==> src/rtl/sumcheck_round_collector_if.sv <==
`default_nettype none
// ============================================================================
//  Module   : sumcheck_round_collector_if
//  Brief    : Prover-side write stream plus host-side round record bundle
//             for the sumcheck round collector.
//  Revision : 1.0 - initial release
// ============================================================================
`ifndef F_NBITS
`define F_NBITS 32
`endif

interface sumcheck_round_collector_if #(
    parameter int NBITS  = `F_NBITS,
    parameter int NWORDS = 8
) ();

    localparam int c_cnt_w = $clog2(NWORDS + 1);

    // Prover side
    logic                     restart;
    logic                     f_wren;
    logic                     p_wren;
    logic [NBITS-1:0]         fp_data;
    logic                     round_done;
    logic [1:0]               round_code;

    // Host / verifier side
    logic                     out_valid;
    logic                     out_ready;
    logic [NWORDS*NBITS-1:0]  out_data;
    logic [c_cnt_w-1:0]       out_count;
    logic [1:0]               out_code;
    logic                     out_pphase;
    logic                     hold_prover;
    logic                     err_overflow;
    logic                     err_mix;

    // Environment side: drives the prover stream and consumes records
    modport master (
        output restart, f_wren, p_wren, fp_data, round_done, round_code, out_ready,
        input  out_valid, out_data, out_count, out_code, out_pphase,
               hold_prover, err_overflow, err_mix
    );

    // Collector side
    modport slave (
        input  restart, f_wren, p_wren, fp_data, round_done, round_code, out_ready,
        output out_valid, out_data, out_count, out_code, out_pphase,
               hold_prover, err_overflow, err_mix
    );

endinterface

`default_nettype wire

==> src/rtl/sumcheck_round_collector.sv <==
`default_nettype none
// ============================================================================
//  Module   : sumcheck_round_collector
//  Brief    : Frames the prover fp_data stream into one record per sumcheck
//             round and holds records in a 2-slot ping-pong buffer until the
//             host pops them. Raises hold_prover when both slots are full.
//  Revision : 1.0 - initial release
// ============================================================================
`ifndef F_NBITS
`define F_NBITS 32
`endif

module sumcheck_round_collector #(
    parameter int NBITS  = `F_NBITS,
    parameter int NWORDS = 8
) (
    input  wire logic                  clk,
    input  wire logic                  rstb,
    sumcheck_round_collector_if.slave  bus
);

    localparam int               c_cw        = $clog2(NWORDS + 1);
    localparam logic [c_cw-1:0]  c_full_cnt  = c_cw'(NWORDS);

    // Per-slot state encoding
    localparam logic [1:0] c_empty     = 2'd0;
    localparam logic [1:0] c_filling   = 2'd1;
    localparam logic [1:0] c_committed = 2'd2;

    // Slot storage
    logic [1:0]        r_state  [2];
    logic [c_cw-1:0]   r_count  [2];
    logic [1:0]        r_code   [2];
    logic              r_pphase [2];
    logic [NBITS-1:0]  r_words  [2][NWORDS];

    logic              r_fill;
    logic              r_head;
    logic [c_cw-1:0]   r_wcnt;
    logic              r_err_ovf;
    logic              r_err_mix;

    // Registered host-side view
    logic                     r_out_valid;
    logic [NWORDS*NBITS-1:0]  r_out_data;
    logic [c_cw-1:0]          r_out_count;
    logic [1:0]               r_out_code;
    logic                     r_out_pphase;
    logic                     r_hold;

    // Next-state values
    logic [1:0]        w_state_nxt  [2];
    logic [c_cw-1:0]   w_count_nxt  [2];
    logic [1:0]        w_code_nxt   [2];
    logic              w_pphase_nxt [2];
    logic [NBITS-1:0]  w_words_nxt  [2][NWORDS];
    logic              w_fill_nxt;
    logic              w_head_nxt;
    logic [c_cw-1:0]   w_wcnt_nxt;
    logic              w_err_ovf_nxt;
    logic              w_err_mix_nxt;
    logic              w_head_valid;
    logic [NWORDS*NBITS-1:0] w_head_data;

    logic w_wr;
    logic w_fill_open;
    logic w_pop;

    assign w_wr        = bus.f_wren | bus.p_wren;
    // The fill slot is only unavailable when it still holds an unpopped
    // record, which can only happen when both slots are committed.
    assign w_fill_open = (r_state[r_fill] != c_committed);
    assign w_pop       = r_out_valid & bus.out_ready;

    // Next-state: word capture, round commit and head pop
    always_comb begin
        w_state_nxt   = r_state;
        w_count_nxt   = r_count;
        w_code_nxt    = r_code;
        w_pphase_nxt  = r_pphase;
        w_words_nxt   = r_words;
        w_fill_nxt    = r_fill;
        w_head_nxt    = r_head;
        w_wcnt_nxt    = r_wcnt;
        w_err_ovf_nxt = r_err_ovf;
        w_err_mix_nxt = r_err_mix;

        if (w_wr) begin
            if (bus.f_wren && bus.p_wren) begin
                w_err_mix_nxt = 1'b1;
            end
            if (!w_fill_open) begin
                w_err_ovf_nxt = 1'b1;
            end else begin
                // Kind of the round is fixed by its first word
                if ((r_wcnt != '0) && (bus.p_wren != r_pphase[r_fill])) begin
                    w_err_mix_nxt = 1'b1;
                end
                if (r_wcnt == c_full_cnt) begin
                    w_err_ovf_nxt = 1'b1;
                end else begin
                    for (int k = 0; k < NWORDS; k++) begin
                        if (r_wcnt == c_cw'(k)) begin
                            w_words_nxt[r_fill][k] = bus.fp_data;
                        end
                    end
                    if (r_wcnt == '0) begin
                        w_pphase_nxt[r_fill] = bus.p_wren;
                    end
                    w_state_nxt[r_fill] = c_filling;
                    w_wcnt_nxt          = r_wcnt + c_cw'(1);
                end
            end
        end

        // A same-cycle write is already counted in w_wcnt_nxt
        if (bus.round_done && w_fill_open && (w_wcnt_nxt != '0)) begin
            w_state_nxt[r_fill] = c_committed;
            w_count_nxt[r_fill] = w_wcnt_nxt;
            w_code_nxt[r_fill]  = bus.round_code;
            w_fill_nxt          = ~r_fill;
            w_wcnt_nxt          = '0;
        end

        // Commit and pop never target the same slot
        if (w_pop) begin
            w_state_nxt[r_head]  = c_empty;
            w_count_nxt[r_head]  = '0;
            w_code_nxt[r_head]   = 2'b00;
            w_pphase_nxt[r_head] = 1'b0;
            for (int k = 0; k < NWORDS; k++) begin
                w_words_nxt[r_head][k] = '0;
            end
            w_head_nxt = ~r_head;
        end

        w_head_valid = (w_state_nxt[w_head_nxt] == c_committed);
    end

    // Flatten the upcoming head slot into the output bus layout
    for (genvar k = 0; k < NWORDS; k++) begin : g_pack
        assign w_head_data[k*NBITS +: NBITS] = w_words_nxt[w_head_nxt][k];
    end

    // State and registered outputs; restart behaves exactly like reset
    always_ff @(posedge clk) begin
        if (rstb || bus.restart) begin
            for (int s = 0; s < 2; s++) begin
                r_state[s]  <= c_empty;
                r_count[s]  <= '0;
                r_code[s]   <= 2'b00;
                r_pphase[s] <= 1'b0;
                for (int k = 0; k < NWORDS; k++) begin
                    r_words[s][k] <= '0;
                end
            end
            r_fill       <= 1'b0;
            r_head       <= 1'b0;
            r_wcnt       <= '0;
            r_err_ovf    <= 1'b0;
            r_err_mix    <= 1'b0;
            r_out_valid  <= 1'b0;
            r_out_data   <= '0;
            r_out_count  <= '0;
            r_out_code   <= 2'b00;
            r_out_pphase <= 1'b0;
            r_hold       <= 1'b0;
        end else begin
            r_state      <= w_state_nxt;
            r_count      <= w_count_nxt;
            r_code       <= w_code_nxt;
            r_pphase     <= w_pphase_nxt;
            r_words      <= w_words_nxt;
            r_fill       <= w_fill_nxt;
            r_head       <= w_head_nxt;
            r_wcnt       <= w_wcnt_nxt;
            r_err_ovf    <= w_err_ovf_nxt;
            r_err_mix    <= w_err_mix_nxt;
            r_out_valid  <= w_head_valid;
            r_out_data   <= w_head_valid ? w_head_data : '0;
            r_out_count  <= w_head_valid ? w_count_nxt[w_head_nxt] : '0;
            r_out_code   <= w_head_valid ? w_code_nxt[w_head_nxt] : 2'b00;
            r_out_pphase <= w_head_valid ? w_pphase_nxt[w_head_nxt] : 1'b0;
            r_hold       <= (w_state_nxt[0] == c_committed) &&
                            (w_state_nxt[1] == c_committed);
        end
    end

    assign bus.out_valid    = r_out_valid;
    assign bus.out_data     = r_out_data;
    assign bus.out_count    = r_out_count;
    assign bus.out_code     = r_out_code;
    assign bus.out_pphase   = r_out_pphase;
    assign bus.hold_prover  = r_hold;
    assign bus.err_overflow = r_err_ovf;
    assign bus.err_mix      = r_err_mix;

endmodule

`default_nettype wire

==> src/flat_wrapper.sv <==
// flat-port wrapper written by rule: the top's interface ports become plain ports
module sumcheck_round_collector_flat 
#(
    parameter int NBITS  = `F_NBITS,
    parameter int NWORDS = 8
)
  (clk, rstb, bus_restart, bus_f_wren, bus_p_wren, bus_fp_data, bus_round_done, bus_round_code, bus_out_ready, bus_out_valid, bus_out_data, bus_out_count, bus_out_code, bus_out_pphase, bus_hold_prover, bus_err_overflow, bus_err_mix);
  sumcheck_round_collector_if #(.NBITS(NBITS), .NWORDS(NWORDS)) bus_i ();
  input  wire logic clk;
  input  wire logic rstb;
  input wire logic [$bits(bus_i.restart)-1:0] bus_restart;
  input wire logic [$bits(bus_i.f_wren)-1:0] bus_f_wren;
  input wire logic [$bits(bus_i.p_wren)-1:0] bus_p_wren;
  input wire logic [$bits(bus_i.fp_data)-1:0] bus_fp_data;
  input wire logic [$bits(bus_i.round_done)-1:0] bus_round_done;
  input wire logic [$bits(bus_i.round_code)-1:0] bus_round_code;
  input wire logic [$bits(bus_i.out_ready)-1:0] bus_out_ready;
  output wire logic [$bits(bus_i.out_valid)-1:0] bus_out_valid;
  output wire logic [$bits(bus_i.out_data)-1:0] bus_out_data;
  output wire logic [$bits(bus_i.out_count)-1:0] bus_out_count;
  output wire logic [$bits(bus_i.out_code)-1:0] bus_out_code;
  output wire logic [$bits(bus_i.out_pphase)-1:0] bus_out_pphase;
  output wire logic [$bits(bus_i.hold_prover)-1:0] bus_hold_prover;
  output wire logic [$bits(bus_i.err_overflow)-1:0] bus_err_overflow;
  output wire logic [$bits(bus_i.err_mix)-1:0] bus_err_mix;
  assign bus_i.restart = bus_restart;
  assign bus_i.f_wren = bus_f_wren;
  assign bus_i.p_wren = bus_p_wren;
  assign bus_i.fp_data = bus_fp_data;
  assign bus_i.round_done = bus_round_done;
  assign bus_i.round_code = bus_round_code;
  assign bus_i.out_ready = bus_out_ready;
  assign bus_out_valid = bus_i.out_valid;
  assign bus_out_data = bus_i.out_data;
  assign bus_out_count = bus_i.out_count;
  assign bus_out_code = bus_i.out_code;
  assign bus_out_pphase = bus_i.out_pphase;
  assign bus_hold_prover = bus_i.hold_prover;
  assign bus_err_overflow = bus_i.err_overflow;
  assign bus_err_mix = bus_i.err_mix;
  sumcheck_round_collector #(.NBITS(NBITS), .NWORDS(NWORDS)) u_core (.clk(clk), .rstb(rstb), .bus(bus_i));
endmodule
==> config.mk <==
export PLATFORM = asap7
export DESIGN_NAME = sumcheck_round_collector_flat
export DESIGN_NICKNAME = d
export VERILOG_FILES = /design/src/rtl/sumcheck_round_collector_if.sv /design/src/rtl/sumcheck_round_collector.sv /design/src/flat_wrapper.sv
export SDC_FILE = /design/constraint.sdc
export NUM_CORES = 2
export LEC_CHECK = 0
export BUFFER_PORTS_ARGS = -buffer_cell BUFx3_ASAP7_75t_R
export CORE_ASPECT_RATIO = 1.4
export CORE_MARGIN = 1
export CORE_UTILIZATION = 45
export CORNER = BC
export DETAILED_ROUTE_END_ITERATION = 8
export GPL_ROUTABILITY_DRIVEN = 0
export PLACE_DENSITY = 0.67
export SYNTH_ARGS = -nofsm -noshare
export SYNTH_HDL_FRONTEND = slang
export SYNTH_SLANG_ARGS = --single-unit
==> constraint.sdc <==
# times in ps, capacitances in fF
create_clock -name clk -period 250 [get_ports clk]
set_clock_uncertainty 15 [all_clocks]
set_input_delay 50 -clock clk [delete_from_list [all_inputs] [get_ports clk]]
set_output_delay 50 -clock clk [all_outputs]
set_load 2 [all_outputs]
-- After elaboration in Yosys (flattened, before gate mapping)
Cells that the tools add are included.
- register bits: 803
- input bits: 41
- output and inout bits: 267
- word-level logic and storage cells: 238
- add/subtract/negate cells: 1
- $lt $le $gt $ge: 5
- equal/unequal tests: 14
- multiplexer cells: 132
- bitwise logic cells: 37
- reduce and logical (&&, ||, !) cells: 14
- operator list (cell ; count):
    $mux W512 ; 33
    $and A512 B512 Y512 ; 8
    $bwmux W512 ; 8
    $demux W256 S1 ; 16
    $not A512 Y512 ; 8
    $mux W256 ; 5
    $mux W224 ; 2
    $mux W192 ; 2
    $mux W160 ; 2
    $mux W128 ; 2
    $mux W96 ; 2
    $mux W64 ; 2
    $mux W32 ; 2
    $mux W4 ; 15
    $mux W2 ; 16
    $eq A4 B3 Y1 const B ; 4
    $mux W8 ; 2
    $mux W1 ; 14
    $and A4 B4 Y4 ; 2
    $and A8 B8 Y8 ; 1
    $bwmux W8 ; 1
    $demux W4 S1 ; 2
    $eq A4 B2 Y1 const B ; 2
    $not A8 Y8 ; 1
    26 further kinds ; 51

-- Logic depth before layout (Yosys ltp)
- word-level depth: 57
- gate-level depth with buffers: 11
- gate-level depth less buffers: 7

-- Worst setup path before layout
Ideal clock, no wire load.
- kind: flip-flop to flip-flop
- start point: reg u_core.r_wcnt[0]
- end point: reg u_core.r_out_data[195] (netlist: u_core.bus.out_data[195])
- setup time: 15.0 ps
- arrival: 221.8 ps
- data required time: 220.0 ps
- path slack: -1.8 ps
- stages on the path, launching flop included: 10
- path buffers: 3
- clock period less this slack: 251.8 ps
- cell sequence: DFFHQNx1 BUFx3 INVx1 OR4x1 OR4x1 BUFx3 BUFx2 NAND2x1 OA211x2 OA21x2
- longest elaborated chain between the ends: 52
- elaborated cells between the ends (all ways): 80
- those cells by class: 1 x add/sub; 9 x eq/ne; 54 x mux; 12 x bitwise; 4 x reduce/logical
- ends and longest elaborated chain (element ; line ; text):
    start: declaration ; sumcheck_round_collector.sv:39 ; logic [c_cw-1:0] r_wcnt;
    start signal: assignment ; sumcheck_round_collector.sv:176 ; r_wcnt <= w_wcnt_nxt;
    $logic_not A4 Y1 ; sumcheck_round_collector.sv:103 ; if (r_wcnt == c_cw'(k)) begin
    $mux W512 ; sumcheck_round_collector.sv:103 ;
    $mux W512 ; sumcheck_round_collector.sv:99 ; if (r_wcnt == c_full_cnt) begin
    $mux W512 ; sumcheck_round_collector.sv:92 ; if (!w_fill_open) begin
    $mux W512 ; sumcheck_round_collector.sv:88 ; if (w_wr) begin
    $bwmux W512 ; sumcheck_round_collector.sv:104 ; w_words_nxt[r_fill][k] = bus.fp_data;
    $mux W512 ; sumcheck_round_collector.sv:103 ;
    $mux W512 ; sumcheck_round_collector.sv:99 ;
    [... 27 more ...] ; - ;
    $bwmux W512 ; sumcheck_round_collector.sv:104 ;
    $mux W512 ; sumcheck_round_collector.sv:103 ;
    $mux W512 ; sumcheck_round_collector.sv:99 ;
    $mux W512 ; sumcheck_round_collector.sv:92 ;
    $mux W512 ; sumcheck_round_collector.sv:88 ;
    $and A512 B512 Y512 (no source line) (8 in a row) ; - ;
    $mux W512 ; sumcheck_round_collector.sv:126 ; if (w_pop) begin
    $mux W256 (3 in a row) ; - ;
    end signal: assignment ; sumcheck_round_collector.sv:180 ; r_out_data <= w_head_valid ? w_head_data : '0;
    end: declaration ; sumcheck_round_collector.sv:45 ; logic [NWORDS*NBITS-1:0] r_out_data;
Several ways; a longest one is shown, not always the timed one. The select of a mux whose other input is x is not followed.
A chain may end at the register's enable or synchronous reset.

-- Worst setup path after layout
- start point: reg u_core.r_wcnt[0]
- end point: reg u_core.r_out_data[8] (netlist: u_core.bus.out_data[8])
- longest elaborated chain between the ends: 52
- elaborated cells between the ends (all ways): 80
- those cells by class: 1 x add/sub; 9 x eq/ne; 54 x mux; 12 x bitwise; 4 x reduce/logical
- ends and longest elaborated chain (element ; line ; text):
    $logic_not A4 Y1 ; sumcheck_round_collector.sv:103 ;
    $mux W512 ; sumcheck_round_collector.sv:103 ;
    $mux W512 ; sumcheck_round_collector.sv:99 ;
    $mux W512 ; sumcheck_round_collector.sv:92 ;
    $mux W512 ; sumcheck_round_collector.sv:88 ;
    $bwmux W512 ; sumcheck_round_collector.sv:104 ;
    $mux W512 ; sumcheck_round_collector.sv:103 ;
    $mux W512 ; sumcheck_round_collector.sv:99 ;
    [... 27 more ...] ; - ;
    $bwmux W512 ; sumcheck_round_collector.sv:104 ;
    $mux W512 ; sumcheck_round_collector.sv:103 ;
    $mux W512 ; sumcheck_round_collector.sv:99 ;
    $mux W512 ; sumcheck_round_collector.sv:92 ;
    $mux W512 ; sumcheck_round_collector.sv:88 ;
    $and A512 B512 Y512 (no source line) (8 in a row) ; - ;
    $mux W512 ; sumcheck_round_collector.sv:126 ;
    $mux W256 (not written as such) (3 in a row) ; sumcheck_round_collector.sv:142 ; assign w_head_data[k*NBITS +: NBITS] = w_words_nxt[w_head_nxt][k];
Several ways; a longest one is shown, not always the timed one. The select of a mux whose other input is x is not followed.

==> results.md <==
- Vias/cell: 8.04
- RSZ-0062 raised after global routing: true
- Commonest cells after routing, fill and taps aside: OA211x2 (914), DFFHQNx1 (800), BUFx3 (454)
- Fillers: 5205
- CTS clk-pin slew, worst paths: 21 ps
- TritonCTS Buffers: 40
- Drt drc: 0
- Setup CP Type: flip-flop to flip-flop
- DR WL/cell: 2.76 µm
- H-tree depth: 2
- Max-Cap Viols: 0
- Syn Nets: 3561
- Worst Path Max Fanout: 14
- Routed wl M3: 5.66 mm
- Synthesis-stage register bit count: 803
- Die Y-Extent: 41.1 µm
- M4 wire len: 1.08 mm
- Layout area overhead: 16.1%
- Core ar.: 0.00108 mm²
- Warnings from Yosys: 1
- Share of layout cells above drive strength 1: 53.8%
- Total power: 9.14 mW
- Worst setup margin: -16.3 ps
- Static Leak: 431 nW
- Post-route ant nets: 0
- Outcome: finished, violations left
- # diodes: 0
- Actual slew at the worst max-slew pin: 107 ps
- Tightest Hold Check Type: input pin to flip-flop
- First-pass GRT wire length: 16.5 mm
- Hold Vio Cnt, Final: 0
- Full die area: 0.00123 mm²
- Final net count: 3907
- Mean Syn Cell Area: 0.140 µm²
- Via count: 34191
- Failing checks: negative setup slack
- Clock tree buffer depth: 3
- Seq pwr share: 53.8%
- Pin count of the biggest net entering global routing: 45
- Critical path origin: u_core.r_wcnt[0]$_SDFF_PP0_
- Comb power frac: 8.0%
- Fmax: 3760 MHz
- Vias in the first global route: 28773
- Worst Path Required: 298 ps
- Detailed Routing Iterations Pass 1: 4
- Rel. slew slack: 66.5%
- GRT Util Overall: 10.4%
- Critical Path Sink: u_core.bus.out_data[8]$_SDFF_PP0_
- Period utilisation layout: 107%
- Most common flop cell mapped by yosys: DFFHQNx1
- Minimum clock period: 266 ps
- Setup TNS: -2399 ps
- Post-route cell area: 570 µm²
- Total wire length: 11.8 mm
- Overflow after GRT: 0
- P_int: 6.98 mW
- Clock latency at the later pin of the worst-skew pair: 75 ps
- R2r setup slk: -16 ps
- Placed wire-length estimate: 7.35 mm
- Reg2reg path depth: 9
- Core Rows: 144
- CP Data Arrival Time: 314 ps
- Sequential share of the synthesized area: 47.6%
- Fin. max-slew vios: 0
- I/O pins: 308
- VDD IR max: 7.20 mV
- Worst setup SP type: flip-flop
- Clock power frac: 38.3%
- Root Driver: BUFx8
- Iteration-0 DRC Markers: 916
- Most common cell after layout, fill and taps aside: OA211x2
- CTS sink cnt: 803
- Worst Setup End Kind: flip-flop
- Power Density: 16000 mW/mm²
- R2R Path Start: u_core.r_wcnt[0]$_SDFF_PP0_
- DRT M2 WL: 4.82 mm
- DP Area: 526 µm²
- Setup-failing EPs final: 286
- CTS tree: done
- Net Sw Frac: 23.6%
- Synthesized area: 491 µm²
- Synthesized instance count: 3520
- Initial Utilization: 45.4%
- I/O Buffers: 307
- Post-synthesis async set-or-reset flop share: 0%
- Die width: 29.9 µm
- Library cells used by synthesis: 32
- Net switching power: 2.16 mW
- Worst flop-to-flop path endpoint: u_core.bus.out_data[8]$_SDFF_PP0_
stage by stage:
step,utilization [%],setup slack (ps),hold WS [ps],instances
after detailed placement,48.5,-24.3,23.3,4023
after CTS,50.9,-4.79,0.0882,4163
after global placement,48.5,-23.3,21.2,4023
final,52.7,-16.3,3.42,4253
after floorplan,-,0.0850,20.2,3520
after global routing,52.7,-17.3,2.10,4253
cell usage after synthesis, types with 5 or more instances:
cell type	count	area [µm²]
AND2x2	23	2.01
AND3x1	11	0.962
AND4x1	8	0.816
AND5x1	7	0.816
AO21x1	70	6.12
AOI211x1	47	8.22
AOI21x1	28	3.27
BUFx2	366	26.7
BUFx3	26	2.27
BUFx4f	13	1.52
BUFx6f	17	2.48
DFFHQNx1	803	234
INVx1	289	12.6
NAND2x1	499	43.7
NOR2x1	94	8.22
OA211x2	914	107
OA21x2	227	23.2
OR2x2	28	2.45
OR3x1	17	1.49
OR4x1	13	1.33
XNOR2x2	5	0.802
worst min-delay path by stage:
stage / start / to / slack [ps] / cells after the start
5_1_grt: bus_fp_data[4] / u_core.r_words[484]$_SDFF_PP0_ / 2 / 4
6_report: bus_fp_data[4] / u_core.r_words[292]$_SDFF_PP0_ / 3 / 5
4_1_cts: bus_fp_data[14] / u_core.r_words[46]$_SDFF_PP0_ / 0.09 / 3
3_5_place_dp: u_core.bus.err_overflow$_SDFFE_PP0P_ / u_core.bus.err_overflow$_SDFFE_PP0P_ / 23 / 1
3_3_place_gp: u_core.bus.err_overflow$_SDFFE_PP0P_ / u_core.bus.err_overflow$_SDFFE_PP0P_ / 21 / 1
2_1_floorplan: u_core.bus.err_overflow$_SDFFE_PP0P_ / u_core.bus.err_overflow$_SDFFE_PP0P_ / 20 / 1
flip-flops by register name, indices dropped and copies added (netlist names), 4 cells and up:
register and count:
u_core.r_words 512, u_core.bus.out_data 256, u_core.r_count 8, u_core.bus.out_count 4
u_core.r_code 4, u_core.r_state 4, u_core.r_wcnt 4
cell families (layout without fill, tap and decap cells):
kind of cell              after synthesis  in the layout  share of synthesized area (%)
and+or+nand+nor                       705            706                           12.7
xor gates and xnor gates                5              5                          0.163
buffers and inverters                 714           1085                           9.32
AOI/OAI and AO/OA                    1293           1293                           30.2
DFF                                   803            803                           47.6
power groups by stage:
stage               Sequential, mW  Clock (mW)  Combinational [mW]
global placement              5.08           0               0.648
floorplan                     5.08           0               0.514
finish                        4.91        3.50               0.728
CTS                           4.92        3.52               0.678
detailed placement            5.08           0               0.648
global route                  4.91        3.64               0.757
layout make-up:
cell class	instances	area (µm²)	area share, %
inverter	292	12.9	2.26
timing repair buffer	725	79.8	14.0
clock inverter	9	1.21	0.212
clock buffer	59	15.6	2.74
tap	361	10.5	1.85
sequential	803	234	41.1
multi-input combinational	2004	216	37.9
repair_timing:
action | CTS | global route
pin swaps | 11 | 60
cloned | 6 | 44
resized for setup | 61 | 220
endpoints found under the hold margin | 188 | 0
hold buffers | 51 | 0
endpoints found under the setup margin | 232 | 333
setup buffers | 15 | 55
critical path, cell delays in order (launching register included):
cell and delay, ps:
DFFHQNx2 50, BUFx6f 19, AND4x2 20, BUFx3 16, OR4x2 37, BUFx6f 20
BUFx12f 17, NAND2x1 13, OA211x2 21, OA21x2 16
per-layer routing:
| metal | track usage [%] | share of wire [%] | up-vias |
|---|---|---|---|
| M3 | 20.2 | 48 | 1937 |
| M4 | 2.10 | 9.1 | 176 |
| M2 | 27.1 | 41 | 19155 |
| M1 | - | - | 12923 |
| M5 | 1.42 | 1.7 | 0 |
| M6 | 0 | 0 | 0 |
| M7 | 0 | 0 | - |
(Power assumes the default switching activity.)
